<file path="src/rtl/motor_pwm_if.sv">
// Command/status bundle between the PID loop and one H-bridge PWM channel.
interface motor_pwm_if #(
  parameter int W     = 16,
  parameter int CNT_W = 12
);
  logic                    enable;
  logic signed [W-1:0]     u_in;
  logic                    u_valid;
  logic                    pwm;
  logic                    dir;
  logic                    brake;
  logic                    period_tick;
  logic                    sat;
  logic [CNT_W-1:0]        duty;

  modport master (output enable, u_in, u_valid,
                  input  pwm, dir, brake, period_tick, sat, duty);
  modport slave  (input  enable, u_in, u_valid,
                  output pwm, dir, brake, period_tick, sat, duty);
endinterface

</file>
<file path="src/rtl/motor_pwm_driver.sv">
// Saturating PWM + direction driver for one H-bridge channel, with dead time on reversal.
// Optional low-side braking at zero duty: define MOTOR_PWM_BRAKE_EN.
module motor_pwm_driver #(
  parameter int W        = 16,
  parameter int CNT_W    = 12,
  parameter int PERIOD   = 1000,
  parameter int DEADTIME = 20
) (
  input  logic           clk,
  input  logic           reset,
  motor_pwm_if.slave     bus
);
  typedef enum logic [1:0] {IDLE, RUN, DEAD} state_t;

  localparam logic [W:0]       PERIOD_M = (W+1)'(PERIOD);
  localparam logic [CNT_W-1:0] PERIOD_C = CNT_W'(PERIOD);
  localparam logic [CNT_W-1:0] CNT_LAST = CNT_W'(PERIOD - 1);
  localparam logic [CNT_W-1:0] DT_LAST  = CNT_W'(DEADTIME - 1);

  state_t              state;
  logic [CNT_W-1:0]    cnt, dcnt, duty;
  logic signed [W-1:0] pending;
  logic                pwm_q, dir_q, dir_tgt, sat_q;

  logic signed [W-1:0] u_eff;
  logic [W:0]          mag;
  logic [CNT_W-1:0]    duty_nx, duty_cmp, cnt_nx;
  logic                sat_nx, dir_req, bnd, reverse;

  // A strobe in the boundary cycle bypasses the pending register.
  assign u_eff    = bus.u_valid ? bus.u_in : pending;
  assign mag      = u_eff[W-1] ? ((W+1)'(0) - {u_eff[W-1], u_eff}) : {1'b0, u_eff};
  assign sat_nx   = (mag > PERIOD_M);
  assign duty_nx  = sat_nx ? PERIOD_C : mag[CNT_W-1:0];
  assign dir_req  = (u_eff[W-1])   ? 1'b0 :
                    (u_eff != '0)  ? 1'b1 : dir_q;
  assign bnd      = (state != IDLE) && (cnt == '0);
  assign duty_cmp = bnd ? duty_nx : duty;
  assign cnt_nx   = (cnt == CNT_LAST) ? '0 : cnt + 1'b1;
  assign reverse  = bnd && (dir_req != dir_q) && (duty_nx != '0);

  always_ff @(posedge clk) begin
    if (reset) begin
      state   <= IDLE;
      cnt     <= '0;
      dcnt    <= '0;
      duty    <= '0;
      pending <= '0;
      pwm_q   <= 1'b0;
      dir_q   <= 1'b1;
      dir_tgt <= 1'b1;
      sat_q   <= 1'b0;
    end else begin
      if (bus.u_valid) pending <= bus.u_in;
      if (!bus.enable) begin
        state <= IDLE;
        cnt   <= '0;
        dcnt  <= '0;
        pwm_q <= 1'b0;
      end else begin
        if (bnd) begin
          duty  <= duty_nx;
          sat_q <= sat_nx;
        end
        case (state)
          IDLE: begin
            state <= RUN;
            cnt   <= '0;
            pwm_q <= 1'b0;
          end
          RUN: begin
            cnt <= cnt_nx;
            if (reverse) begin
              // Direction is latched here so a strobe during dead time cannot retarget it.
              state   <= DEAD;
              dcnt    <= '0;
              dir_tgt <= dir_req;
              pwm_q   <= 1'b0;
            end else begin
              pwm_q <= (cnt < duty_cmp);
            end
          end
          DEAD: begin
            cnt  <= cnt_nx;
            dcnt <= dcnt + 1'b1;
            if (dcnt == DT_LAST) begin
              state <= RUN;
              dir_q <= dir_tgt;
              pwm_q <= (cnt < duty);
            end else begin
              pwm_q <= 1'b0;
            end
          end
          default: state <= IDLE;
        endcase
      end
    end
  end

  assign bus.pwm         = pwm_q;
  assign bus.dir         = dir_q;
  assign bus.sat         = sat_q;
  assign bus.duty        = duty;
  assign bus.period_tick = bnd;
`ifdef MOTOR_PWM_BRAKE_EN
  assign bus.brake       = (state == RUN) && (duty == '0);
`else
  assign bus.brake       = 1'b0;
`endif
endmodule

</file>
<file path="src/flat_wrapper.sv">
// flat-port wrapper written by rule: the top's interface ports become plain ports
module motor_pwm_driver_flat 
#(
  parameter int W        = 16,
  parameter int CNT_W    = 12,
  parameter int PERIOD   = 1000,
  parameter int DEADTIME = 20
)
  (clk, reset, bus_enable, bus_u_in, bus_u_valid, bus_pwm, bus_dir, bus_brake, bus_period_tick, bus_sat, bus_duty);
  motor_pwm_if #(.W(W), .CNT_W(CNT_W)) bus_i ();
  input  logic clk;
  input  logic reset;
  input wire logic [$bits(bus_i.enable)-1:0] bus_enable;
  input wire logic [$bits(bus_i.u_in)-1:0] bus_u_in;
  input wire logic [$bits(bus_i.u_valid)-1:0] bus_u_valid;
  output wire logic [$bits(bus_i.pwm)-1:0] bus_pwm;
  output wire logic [$bits(bus_i.dir)-1:0] bus_dir;
  output wire logic [$bits(bus_i.brake)-1:0] bus_brake;
  output wire logic [$bits(bus_i.period_tick)-1:0] bus_period_tick;
  output wire logic [$bits(bus_i.sat)-1:0] bus_sat;
  output wire logic [$bits(bus_i.duty)-1:0] bus_duty;
  assign bus_i.enable = bus_enable;
  assign bus_i.u_in = bus_u_in;
  assign bus_i.u_valid = bus_u_valid;
  assign bus_pwm = bus_i.pwm;
  assign bus_dir = bus_i.dir;
  assign bus_brake = bus_i.brake;
  assign bus_period_tick = bus_i.period_tick;
  assign bus_sat = bus_i.sat;
  assign bus_duty = bus_i.duty;
  motor_pwm_driver #(.W(W), .CNT_W(CNT_W), .PERIOD(PERIOD), .DEADTIME(DEADTIME)) u_core (.clk(clk), .reset(reset), .bus(bus_i));
endmodule
</file>
<file path="config.mk">
export PLATFORM = ihp-sg13g2
export DESIGN_NAME = motor_pwm_driver_flat
export DESIGN_NICKNAME = d
export VERILOG_FILES = /design/src/rtl/motor_pwm_if.sv /design/src/rtl/motor_pwm_driver.sv /design/src/flat_wrapper.sv
export SDC_FILE = /design/constraint.sdc
export NUM_CORES = 1
export LEC_CHECK = 0
export CAP_MARGIN = 20
export CORE_MARGIN = 20
export CORE_UTILIZATION = 57
export CTS_CLUSTER_SIZE = 7
export DETAILED_ROUTE_END_ITERATION = 12
export DONT_BUFFER_PORTS = 1
export HOLD_SLACK_MARGIN = 0.08
export PLACE_DENSITY = 0.78
export SLEW_MARGIN = 15
export SYNTH_ARGS = -nofsm -noshare
export SYNTH_HDL_FRONTEND = slang
export SYNTH_SLANG_ARGS = --single-unit
</file>
<file path="constraint.sdc">
create_clock -name clk -period 1.55 [get_ports clk]
set_clock_uncertainty 0.2 [all_clocks]
set_input_delay 0 -clock clk [delete_from_list [all_inputs] [get_ports clk]]
set_output_delay 0 -clock clk [all_outputs]
set_load 0.02 [all_outputs]
</file>
==> After elaboration in Yosys (flattened, before gate mapping) <==
Index checks and enable logic that the tools add are counted.
{ "classes": {"add_sub_neg": 3, "n_lt_le_gt_ge": 3, "eq_ne": 7, "n_mux": 16, "n_bitwise": 1, "reduce_logical": 18} }
{ "op_table": {"columns": ["op", "count"], "rows": [
  ["two-way mux 12 bit", 4],
  ["one-hot mux 12 bit (2 select lines)", 2],
  ["adder 12 x 1 -> 12 bit (second input constant)", 2],
  ["< comparator 12 bit", 2],
  ["greater-than comparator 17 x 10 -> 1 bit (second input constant)", 1],
  ["two-way mux 17 bit", 1],
  ["subtractor 1 x 16 -> 17 bit (first input constant)", 1],
  ["two-way mux 16 bit", 1],
  ["nonzero test 16 bit", 1],
  ["== test 12 x 10 -> 1 bit (second input constant)", 1],
  ["== test 12 x 5 -> 1 bit (second input constant)", 1],
  ["logical NOT 12 bit", 1],
  ["nonzero test 12 bit", 1],
  ["one-hot mux 2 bit (3 select lines)", 1],
  ["AND reduction 2 bit", 3],
  ["AND reduction 3 bit", 2],
  ["nonzero test 2 bit", 3],
  ["two-way mux 1 bit", 4],
  ["two-way mux 2 bit", 2],
  ["!= test 2 x 1 -> 1 bit (second input constant)", 2],
  ["OR reduction 2 bit", 2],
  ["logical AND 1 bit", 3],
  ["one-hot mux 1 bit (3 select lines)", 1],
  ["nonzero test 3 bit", 1],
  ["other kinds (5)", 5]
]} }
{ "word_totals": {"register_bits": 58, "wordCells": 57} }

==> Depth between registers and ports, before layout <==
Gate-level depths: netlist of run 1.
{ "depth": {"word_depth": 9, "mapped_depth": 11, "mapped_depth_nobuf": 8} }

==> Least setup slack after synthesis of run 1 <==
No wires, ideal clock.
{ "synth_timing": {"path_kind": "flip-flop to flip-flop", "startpoint": "register u_core.pending[0]", "endpoint": "register u_core.pwm_q (netlist: u_core.bus.pwm)", "setup_ns": 0.115, "t_arrival_ns": 1.259, "slack_ns": -0.024, "path_stages_with_launch": 10, "period_less_slack_ns": 1.574, "path_cell_list": "dfrbpq_1 > nor4_2 > a21o_2 > buf_8 > nand4_1 > o21ai_1 > a21oi_2 > or4_1 > o21ai_1 > or2_1"} }
{ "synth_between": {"elab_chain_cells": 9, "word_cells_on_any_way": 16, "cone_classes": "add/sub (1); order compare (2); eq/ne (1); mux (8); reduce/logical (4)"} }
{ "synth_rtl": {"columns": ["element", "line", "source"], "rows": [
  ["from (decl)", "motor_pwm_driver.sv:22", "logic signed [W-1:0] pending;"],
  ["from (signal assigned)", "motor_pwm_driver.sv:54", "if (bus.u_valid) pending <= bus.u_in;"],
  ["two-way mux 16 bit (*)", null, null],
  ["subtractor 1 x 16 -> 17 bit / nonzero test 16 bit (equally long branches)", "motor_pwm_driver.sv:32, motor_pwm_driver.sv:36", null],
  ["two-way mux 17 bit / two-way mux 1 bit (equally long branches)", "motor_pwm_driver.sv:32, motor_pwm_driver.sv:36", null],
  ["greater-than comparator 17 x 10 -> 1 bit / two-way mux 1 bit (equally long branches)", "motor_pwm_driver.sv:33, motor_pwm_driver.sv:35", null],
  ["two-way mux 12 bit / != test 1 bit (equally long branches)", "motor_pwm_driver.sv:34, motor_pwm_driver.sv:40", null],
  ["two-way mux 12 bit, or another cell as far along", "motor_pwm_driver.sv:38", "assign duty_cmp = bnd ? duty_nx : duty;"],
  ["< comparator 12 bit / logical AND 1 bit (equally long branches)", "motor_pwm_driver.sv:80, motor_pwm_driver.sv:40", null],
  ["two-way mux 1 bit (*)", "motor_pwm_driver.sv:73", "if (reverse) begin"],
  ["one-hot mux 1 bit (3 select lines) (*)", "motor_pwm_driver.sv:65", "case (state)"],
  ["to (signal assigned)", "motor_pwm_driver.sv:80", "pwm_q <= (cnt < duty_cmp);"],
  ["to (signal assigned)", "motor_pwm_driver.sv:89", "pwm_q <= (cnt < duty);"],
  ["to (decl)", "motor_pwm_driver.sv:23", "logic pwm_q, dir_q, dir_tgt, sat_q;"]
]} }
Every way passes the cells marked *; elsewhere a longest branch is shown, timed or not.
A chain may end at the register's enable or synchronous reset.

==> Final worst setup path of run 1 <==
Ends and elaborated chain as after synthesis.

==> flow_summary.ini, run 1 <==
[die]
dieArea_mm2 = 0.02267
ios = 37
coreArea_mm2 = 0.01168
initial_core_util_pct = 59.64
taps = 0
die_h_um = 150.6
rows = 28
die_x_um = 150.6

[detailed_routing]
firstDrtPassIters = 5
ant_nets = 0
dr_wl_metal4_um = 1589
metal3_length_um = 6421
via_per_inst = 6.178
wl_metal2_um = 9134
wl_um = 17150
avgRoutedWirePerCell_um = 24.42
dr.first_iter.drc_count = 394
num_vias = 4337
drc = 0

[timing]
holdWs_ns = -0.2439
rsz0062_at_grt = yes
setup_ws_ns = -0.1594
finalSetupViolations = 28
fmax_mhz = 585.0
finalHoldViolCount = 3
tns_ns = -1.938
period_share_pct = 110.3
fanout_violations = 1
finalMaxSlewViolations = 0
period_needed_ns = 1.709
slew-limit-headroom_pct = 90.59
worst_pin_slew_ns = 0.2359

[critical_path]
cp-end-kind = flip-flop
start_kind = flip-flop
timing.rr.end = u_core.bus.pwm$_SDFFE_PP0P_
crit_type = flip-flop to flip-flop
crit_end = u_core.bus.pwm$_SDFFE_PP0P_
regToRegStartpoint = u_core.pending[0]$_SDFF_PP0_
rrSetupSlack_ns = -0.16
r2r_cells = 8
cp-startpoint = u_core.pending[0]$_SDFF_PP0_
cp_max_fo = 4
worstPathArrival_ns = 1.73
crit_required_ns = 1.57

[cells_and_area]
final_util_pct = 81.34
stdcell_count = 702
diodes = 0
multi_input_area_mm2 = 0.003754
syn_to_final_growth_pct = 36.37
drive_gt1_share_pct = 11.40
filler_cell_count = 439
nNetsFinal = 709
seqCellArea_mm2 = 0.002852

[placement]
portBuffers = 0
gp_congestion = 0.5067
hpwl_um = 10820
dpl.cell_count = 590

[synthesis]
syn_area_mm2 = 0.006969
yosysWarningCount = 1
yosysSeqAreaShare_pct = 40.77
synth.distinct_cells = 40
synth.avg_cell_area_um2 = 14.83
synth_ff_type = dfrbpq_1
synth_seq_cells = 58
synthCells = 470

[clock_tree]
clk_path_buf_depth = 2
cts_made_buffers = 17
cts.sinks = 58
cts_tree = done
cts.clk_slew.worst_paths_ns = 0.03
cts_root_buf = buf_4
clock_latency_ns = 0.34
htree_num_levels = 4

[job]
max_cap_violations = 0

[outcome]
violations = negative hold slack, max-fanout violations, negative setup slack
outcome = complete, but fails checks

[global_route]
gr-total-overflow = 0
antenna_found_initial = 0
grt_use_total_pct = 10.28
grt_max_degree = 39
grt_pass1_wl_um = 26030
first_global_vias = 4087

[min_path]
hold_path_depth = 3
hp-class = input pin to flip-flop

[power]
max-vdd-ir-drop_mv = 4.960
total_power_w = 0.003887
powerDensity_mw_per_mm2 = 409.0
p_leak_nw = 213.2
synthesized netlist by cell type (2+ instances only):
| cell | count | area (µm²) |
|---|---|---|
| buf_8 | 4 | 94.35 |
| mux2_1 | 12 | 217.7 |
| o21ai_1 | 38 | 344.7 |
| nand2_1 | 27 | 196.0 |
| nand4_1 | 11 | 119.8 |
| buf_2 | 9 | 81.65 |
| nor2_1 | 54 | 391.9 |
| and4_1 | 5 | 72.58 |
| a22oi_1 | 8 | 86.79 |
| or4_1 | 3 | 43.55 |
| a21oi_2 | 3 | 43.55 |
| and2_1 | 8 | 72.58 |
| nor2b_1 | 24 | 217.7 |
| nor4_1 | 11 | 119.8 |
| buf_1 | 14 | 101.6 |
| nand3_1 | 11 | 99.79 |
| a21o_1 | 6 | 76.20 |
| dfrbpq_1 | 58 | 2841 |
| nor4_2 | 6 | 130.6 |
| nand3b_1 | 7 | 88.91 |
| buf_4 | 3 | 43.55 |
| and3_1 | 5 | 63.50 |
| xnor2_1 | 12 | 174.2 |
| a21oi_1 | 41 | 372.0 |
| nor2b_2 | 2 | 25.40 |
| or2_1 | 7 | 63.50 |
| nor3_2 | 2 | 32.66 |
| xor2_1 | 5 | 72.58 |
| inv_1 | 20 | 108.9 |
| nor3_1 | 15 | 136.1 |
| a221oi_1 | 7 | 101.6 |
| nand2b_1 | 24 | 217.7 |
worst min-delay path by stage:
stage	start	to	slack, ns
final	bus_u_valid	u_core.bus.duty[2]$_SDFFE_PP0P_	-0.24
after detailed placement	reset	u_core.pending[11]$_SDFF_PP0_	-0.11
after global placement	reset	u_core.pending[4]$_SDFF_PP0_	-0.12
after global routing	bus_u_valid	u_core.bus.duty[2]$_SDFFE_PP0P_	-0.25
after CTS	bus_u_valid	u_core.bus.duty[2]$_SDFFE_PP0P_	-0.26
after floorplan	bus_u_in[11]	u_core.pending[11]$_SDFF_PP0_	-0.09
power breakdown:
| part | switching [W] | total (W) | internal, W |
|---|---|---|---|
| logic | 0.000228 | 0.000450 | 0.000222 |
| clock network | 0.000502 | 0.00136 | 0.000854 |
| registers | 0.0000188 | 0.00208 | 0.00206 |
layout by cell type (no fill, tap or decap), drive strengths merged, types with 12 or more instances in the layout:
cell           n
nor2          55
nand2b        24
buf          149
nor2b         26
xnor2         12
dlygate4sd3   51
nor3          17
nand2         28
nor4          17
mux2          12
tiehi         58
inv           27
o21ai         38
a21oi         44
dfrbpq        58
metrics by stage:
stage / instance area, µm² / setup WS [ns]
floorplan: 7385 / -0.01558
global placement: 7753 / -0.1196
detailed placement: 7753 / -0.1373
CTS: 9333 / -0.09819
global route: 9504 / -0.2421
finish: 9504 / -0.1594
critical path, cell delays in order, from the launching register on:
cell	delay, ns
dfrbpq_2	0.19
nor4_2	0.16
a21o_2	0.12
nand4_1	0.16
o21ai_1	0.17
a21oi_2	0.13
or4_1	0.24
o21ai_1	0.13
or2_1	0.10
metal layers:
metal	vias up	share of wire (%)	track usage, %
Metal1	2074	-	-
Metal2	1983	53	28.17
Metal3	280	37	13.89
Metal4	0	9.3	0.9080
Metal5	-	0	0
cells by family (layout without fill, tap and decap cells):
group	Yosys count	count (layout)	synth area share, %
AO/OA/AOI/OAI	104	104	14.91
buffers and inverters	52	227	6.926
multiplexers	12	12	3.124
flip-flops	58	58	40.77
XOR/XNOR	17	17	3.541
other	2	59	0.2083
AND/OR/NAND/NOR	225	225	30.51
repair_timing:
action                                 CTS  global route
hold buffers                            50             2
setup buffers                           21             7
setup endpoints to repair               25            34
pin swaps                               27            17
endpoints found under the hold margin   58             8
resized for setup                       25            16
sequential cells by signal, summed over array words and instances, names as in the netlist:
name and cells:
u_core.bus.dir 1, u_core.bus.duty 12, u_core.bus.pwm 1, u_core.bus.sat 1, u_core.cnt 12, u_core.dcnt 12, u_core.dir_tgt 1, u_core.pending 16
u_core.state 2
final cells by class:
cell class / instances / share of cell area, %
clock inverter: 6 / 0.3436
inverter: 21 / 1.241
tie: 59 / 4.506
sequential: 58 / 30.01
multi-input combinational: 358 / 39.50
timing repair buffer: 174 / 19.59
clock buffer: 26 / 4.811
Power figures use the tool's default switching activity.
==> run 2, diff against run 1 <==
--- a/config.mk
+++ b/config.mk
@@ -13,6 +13,7 @@
 export DONT_BUFFER_PORTS = 1
 export HOLD_SLACK_MARGIN = 0.08
 export PLACE_DENSITY = 0.78
+export RECOVER_POWER = 100
 export SLEW_MARGIN = 15
 export SYNTH_ARGS = -nofsm -noshare
 export SYNTH_HDL_FRONTEND = slang
==> run 2 against run 1 <==
The flow still finishes with violations (negative hold slack, max-fanout violations, negative setup slack). Worst setup slack barely moved. Wire length fell by 0.17%. Via count rose by 0.28%. Non-clock buffer count did not move. Cell area barely moved. Critical endpoint unchanged. Highest routed layer unchanged.
==> flow_summary.ini, run 2 (synthesized netlist as in run 1, its figures left out) <==
[clock_tree]
cts_tree = done
cts.clk_slew.worst_paths_ns = 0.03
clk_path_buf_depth = 2
cts_root_buf = buf_4
htree_num_levels = 4
clock_latency_ns = 0.34
cts_made_buffers = 17
cts.sinks = 58

[cells_and_area]
final_util_pct = 81.30
largest-register = u_core.pending
syn_to_final_growth_pct = 36.32
diodes = 0
stdcell_count = 702
nNetsFinal = 709
largest_register_ffs = 16
drive_gt1_share_pct = 11.25
post-route-cell-area_mm2 = 0.009500
final_cell_mix = 114 x buf_1, 58 x tiehi, 52 x dfrbpq_1, 51 x dlygate4sd3_1, 50 x nor2_1
final_common_cell = buf_1

[detailed_routing]
ant_nets = 0
avgRoutedWirePerCell_um = 24.38
via_per_inst = 6.195
dr_wl_metal4_um = 1722
num_vias = 4349
dr.first_iter.drc_count = 393
wl_metal2_um = 8962
wl_um = 17120
drc = 0
firstDrtPassIters = 5
metal3_length_um = 6432

[critical_path]
regToRegStartpoint = u_core.pending[0]$_SDFF_PP0_
cp_max_fo = 4
cp_common_cell = o21ai_1
timing.rr.end = u_core.bus.pwm$_SDFFE_PP0P_
rrSetupSlack_ns = -0.16
r2r_cells = 8
crit_required_ns = 1.57
crit_type = flip-flop to flip-flop
cpPeakStageDelay_ns = 0.24
crit_end = u_core.bus.pwm$_SDFFE_PP0P_
cp-startpoint = u_core.pending[0]$_SDFF_PP0_
cp-end-kind = flip-flop
slowest_stage = or4_1
path_cells = nor4_2, a21o_2, nand4_1, o21ai_1, a21oi_2, or4_1, o21ai_1, or2_1
start_kind = flip-flop
worstPathArrival_ns = 1.73

[outcome]
outcome = complete, but fails checks
violations = negative hold slack, max-fanout violations, negative setup slack

[global_route]
grt_max_degree = 39
gr-total-overflow = 0
grt_pass1_wl_um = 26030
metal4_usage_pct = 0.9080
use_metal2_pct = 28.17
first_global_vias = 4087
grt_use_total_pct = 10.28
grt_busiest_layer = Metal2
antenna_found_initial = 0
metal3_usage_pct = 13.89

[timing]
worst_pin_slew_ns = 0.2359
finalSetupViolations = 27
finalHoldViolCount = 3
slew-limit-headroom_pct = 90.59
fanout_violations = 1
finalMaxSlewViolations = 0
fmax_mhz = 585.0
period_share_pct = 110.3
period_needed_ns = 1.709
setup_ws_ns = -0.1593
holdWs_ns = -0.2412
rsz0062_at_grt = yes

[job]
max_cap_violations = 0

[die]
rows = 28
dieArea_mm2 = 0.02267
die_x_um = 150.6
ios = 37
initial_core_util_pct = 59.64
die_h_um = 150.6
taps = 0
coreArea_mm2 = 0.01168

[power]
max-vdd-ir-drop_mv = 4.961
p_leak_nw = 213.1
powerDensity_mw_per_mm2 = 409.0

[placement]
place_area_mm2 = 0.007753
portBuffers = 0
gp_congestion = 0.5067
dpl.cell_count = 590
hpwl_um = 10820

[min_path]
hp-class = input pin to flip-flop
min_from = bus_u_valid
[run 2: report_power, final]
group | switching, W | internal (W)
Clock | 0.000501 | 0.000854
Sequential | 0.0000188 | 0.00206
Combinational | 0.000228 | 0.000222
[run 2: layer usage]
metal | part of all wire [%] | up-vias
Metal1 | - | 2072
Metal5 | 0 | -
Metal3 | 38 | 287
Metal2 | 52 | 1990
Metal4 | 10 | 0
[run 2: how the worst min path moves through the flow]
stage,endpoint,slack [ns],cells past startpoint
floorplan,u_core.pending[11]$_SDFF_PP0_,-0.09,2
global placement,u_core.pending[4]$_SDFF_PP0_,-0.12,1
detailed placement,u_core.pending[11]$_SDFF_PP0_,-0.11,1
CTS,u_core.bus.duty[2]$_SDFFE_PP0P_,-0.26,3
global route,u_core.bus.duty[2]$_SDFFE_PP0P_,-0.25,3
finish,u_core.bus.duty[2]$_SDFFE_PP0P_,-0.24,3
[run 2: layout make-up]
| class | count | area [µm²] |
|---|---|---|
| clock inverters | 6 | 32.66 |
| clock buffers | 26 | 457.2 |
| inverters | 21 | 117.9 |
| flip-flops and latches | 58 | 2852 |
| repair buffers | 174 | 1862 |
| tie cells | 59 | 428.2 |
| fillers | 440 | 2185 |
| multi-input cells | 358 | 3750 |
[run 2: stage by stage]
stage	setup WS, ns	setup TNS, ns	total power (W)
2_1_floorplan	-0.01558	-0.01558	0.002352
3_3_place_gp	-0.1196	-1.135	0.002397
3_5_place_dp	-0.1373	-1.966	0.002408
4_1_cts	-0.09819	-1.286	0.003851
5_1_grt	-0.2421	-4.843	0.004007
6_report	-0.1593	-1.871	0.003886
[run 2: timing repair]
item                                    4_1_cts  5_1_grt
resized for setup                            25       16
pin swaps                                    27       17
endpoints found under the hold margin        58        8
endpoints found under the setup margin       25       34
hold buffers                                 50        2
setup buffers                                21        7
[run 2: critical path, delay by kind of cell (launching register included)]
family | cells | cell delay [ns]
DFF | 1 | 0.19
AOI/OAI and AO/OA | 4 | 0.55
and+or+nand+nor | 4 | 0.66
==> run 3, diff against run 2 <==
--- a/config.mk
+++ b/config.mk
@@ -12,6 +12,7 @@
 export DETAILED_ROUTE_END_ITERATION = 12
 export DONT_BUFFER_PORTS = 1
 export HOLD_SLACK_MARGIN = 0.08
+export MAX_ROUTING_LAYER = Metal4
 export PLACE_DENSITY = 0.78
 export RECOVER_POWER = 100
 export SLEW_MARGIN = 15
==> run 3 against run 2 <==
Core utilization unchanged. Hold slack better by 0.0030 ns. Power about the same. The run still ends with negative hold slack, max-fanout violations, negative setup slack unresolved. Combinational power about the same. Count of clock-buffer cells in the layout unchanged. Non-clock buffer count unchanged. Maximum frequency up 0.99%. Flip-flop and latch count unchanged. Sequential power about the same. Worst setup slack better by 0.017 ns. First-iteration DRC count up 11%.
==> flow_summary.ini, run 3 (synthesized netlist as in run 1, its figures left out) <==
[power]
power_frac_seq_pct = 53.6
p_leak_nw = 213.1
powerDensity_mw_per_mm2 = 408.7
intPower_w = 0.003138
max-vdd-ir-drop_mv = 4.932
comb_power_share_pct = 11.6
swShare_pct = 19.18
clockPowerShare_pct = 34.8
power.switching_w = 0.0007445

[critical_path]
cpPeakStageDelay_ns = 0.24
rrSetupSlack_ns = -0.14
crit_end = u_core.bus.pwm$_SDFFE_PP0P_
cp_max_fo = 4
crit_type = flip-flop to flip-flop
slowest_stage = or4_1
timing.rr.end = u_core.bus.pwm$_SDFFE_PP0P_
r2r_cells = 8
cp-end-kind = flip-flop
cp-startpoint = u_core.pending[0]$_SDFF_PP0_
path_cells = nor4_2, a21o_2, nand4_1, o21ai_1, a21oi_2, or4_1, o21ai_1, or2_1
start_kind = flip-flop
cp_common_cell = o21ai_1
crit_required_ns = 1.57
worstPathArrival_ns = 1.71
regToRegStartpoint = u_core.pending[0]$_SDFF_PP0_

[cells_and_area]
final_common_cell = buf_1
multi_input_area_mm2 = 0.003750
drive_gt1_share_pct = 11.25
filler_cell_count = 440
largest-register = u_core.pending
stdcell_count = 702
final_cell_mix = 114 x buf_1, 58 x tiehi, 52 x dfrbpq_1, 51 x dlygate4sd3_1, 50 x nor2_1
nNetsFinal = 709
diodes = 0
syn_to_final_growth_pct = 36.32
seqCellArea_mm2 = 0.002852
largest_register_ffs = 16

[timing]
tns_ns = -1.886
holdWs_ns = -0.2382
rsz0062_at_grt = yes
setup_ws_ns = -0.1426
slew-limit-headroom_pct = 90.31
period_share_pct = 109.2
worst_pin_slew_ns = 0.2430
fmax_mhz = 590.8
period_needed_ns = 1.693
finalSetupViolations = 27
finalMaxSlewViolations = 0
finalHoldViolCount = 3
fanout_violations = 1

[die]
die_h_um = 150.6
ios = 37
rows = 28
coreArea_mm2 = 0.01168
dieArea_mm2 = 0.02267
die_x_um = 150.6
initial_core_util_pct = 59.64
taps = 0

[global_route]
antenna_found_initial = 0
gr-total-overflow = 0
grt_max_degree = 39
first_global_vias = 4111
grt_pass1_wl_um = 26160
grt_use_total_pct = 14.29

[placement]
hpwl_um = 10820
portBuffers = 0
dpl.cell_count = 590
gp_congestion = 0.6259

[clock_tree]
htree_num_levels = 4
cts_made_buffers = 17
cts_tree = done
cts_root_buf = buf_4
clock_latency_ns = 0.33
clk_path_buf_depth = 2
cts.sinks = 58
cts.clk_slew.worst_paths_ns = 0.03

[detailed_routing]
dr.first_iter.drc_count = 436
firstDrtPassIters = 5
via_per_inst = 6.192
ant_nets = 0
num_vias = 4347
avgRoutedWirePerCell_um = 24.48
drc = 0
wl_um = 17190

[outcome]
outcome = complete, but fails checks
violations = negative hold slack, max-fanout violations, negative setup slack

[job]
max_cap_violations = 0

[min_path]
hp-class = input pin to flip-flop
[run 3: cell counts in the layout (fill, tap and decap cells not counted)]
Identical to the previous run, type by type.
[run 3: repair_timing]
action	4_1_cts	5_1_grt
pin swaps	27	19
resized for setup	25	16
hold buffers	50	2
setup buffers	21	7
endpoints found under the setup margin	25	34
endpoints found under the hold margin	58	8
[run 3: layout make-up]
cell class	count	area share, %
flip-flops and latches	58	30.02
clock buffers	26	4.813
inverters	21	1.241
multi-input cells	358	39.48
clock inverters	6	0.3438
repair buffers	174	19.60
tie cells	59	4.507
[run 3: metrics by stage]
stage	utilization, %	setup WS [ns]	hold WS [ns]	cell area (µm²)	total power, W
floorplan	-	-0.01558	-0.09008	7385	0.002352
global placement	66.35	-0.1196	-0.1169	7753	0.002397
detailed placement	66.35	-0.1373	-0.1106	7753	0.002408
CTS	79.88	-0.09819	-0.2551	9333	0.003851
global route	81.30	-0.2435	-0.2461	9500	0.004007
finish	81.30	-0.1426	-0.2382	9500	0.003883
[run 3: worst min-delay path by stage]
stage                     slack (ns)  depth (start not counted)                               to         start
after floorplan                -0.09                          2    u_core.pending[11]$_SDFF_PP0_  bus_u_in[11]
final                          -0.24                          3  u_core.bus.duty[2]$_SDFFE_PP0P_   bus_u_valid
after global placement         -0.12                          1     u_core.pending[4]$_SDFF_PP0_         reset
after global routing           -0.25                          3  u_core.bus.duty[2]$_SDFFE_PP0P_   bus_u_valid
after detailed placement       -0.11                          1    u_core.pending[11]$_SDFF_PP0_         reset
after CTS                      -0.26                          3  u_core.bus.duty[2]$_SDFFE_PP0P_   bus_u_valid
[run 3: worst max-delay path: cells and delay by family (launching register included)]
| family | cells | cell delay, ns |
|---|---|---|
| and+or+nand+nor | 4 | 0.65 |
| AOI/OAI and AO/OA | 4 | 0.54 |
| DFF | 1 | 0.19 |
[run 3: power by group through the flow]
| stage | clock, W | combinational, W | sequential [W] |
|---|---|---|---|
| 2_1_floorplan | 0 | 0.000250 | 0.00210 |
| 3_3_place_gp | 0 | 0.000300 | 0.00210 |
| 3_5_place_dp | 0 | 0.000310 | 0.00210 |
| 4_1_cts | 0.00136 | 0.000413 | 0.00208 |
| 5_1_grt | 0.00144 | 0.000484 | 0.00208 |
| 6_report | 0.00135 | 0.000449 | 0.00208 |
[run 3: per-layer routing]
layer   global-route usage (%)  routed length (µm)
Metal3                   13.73                6362
Metal5                       -                   0
Metal2                   28.42                9202
Metal4                  0.9080                1624
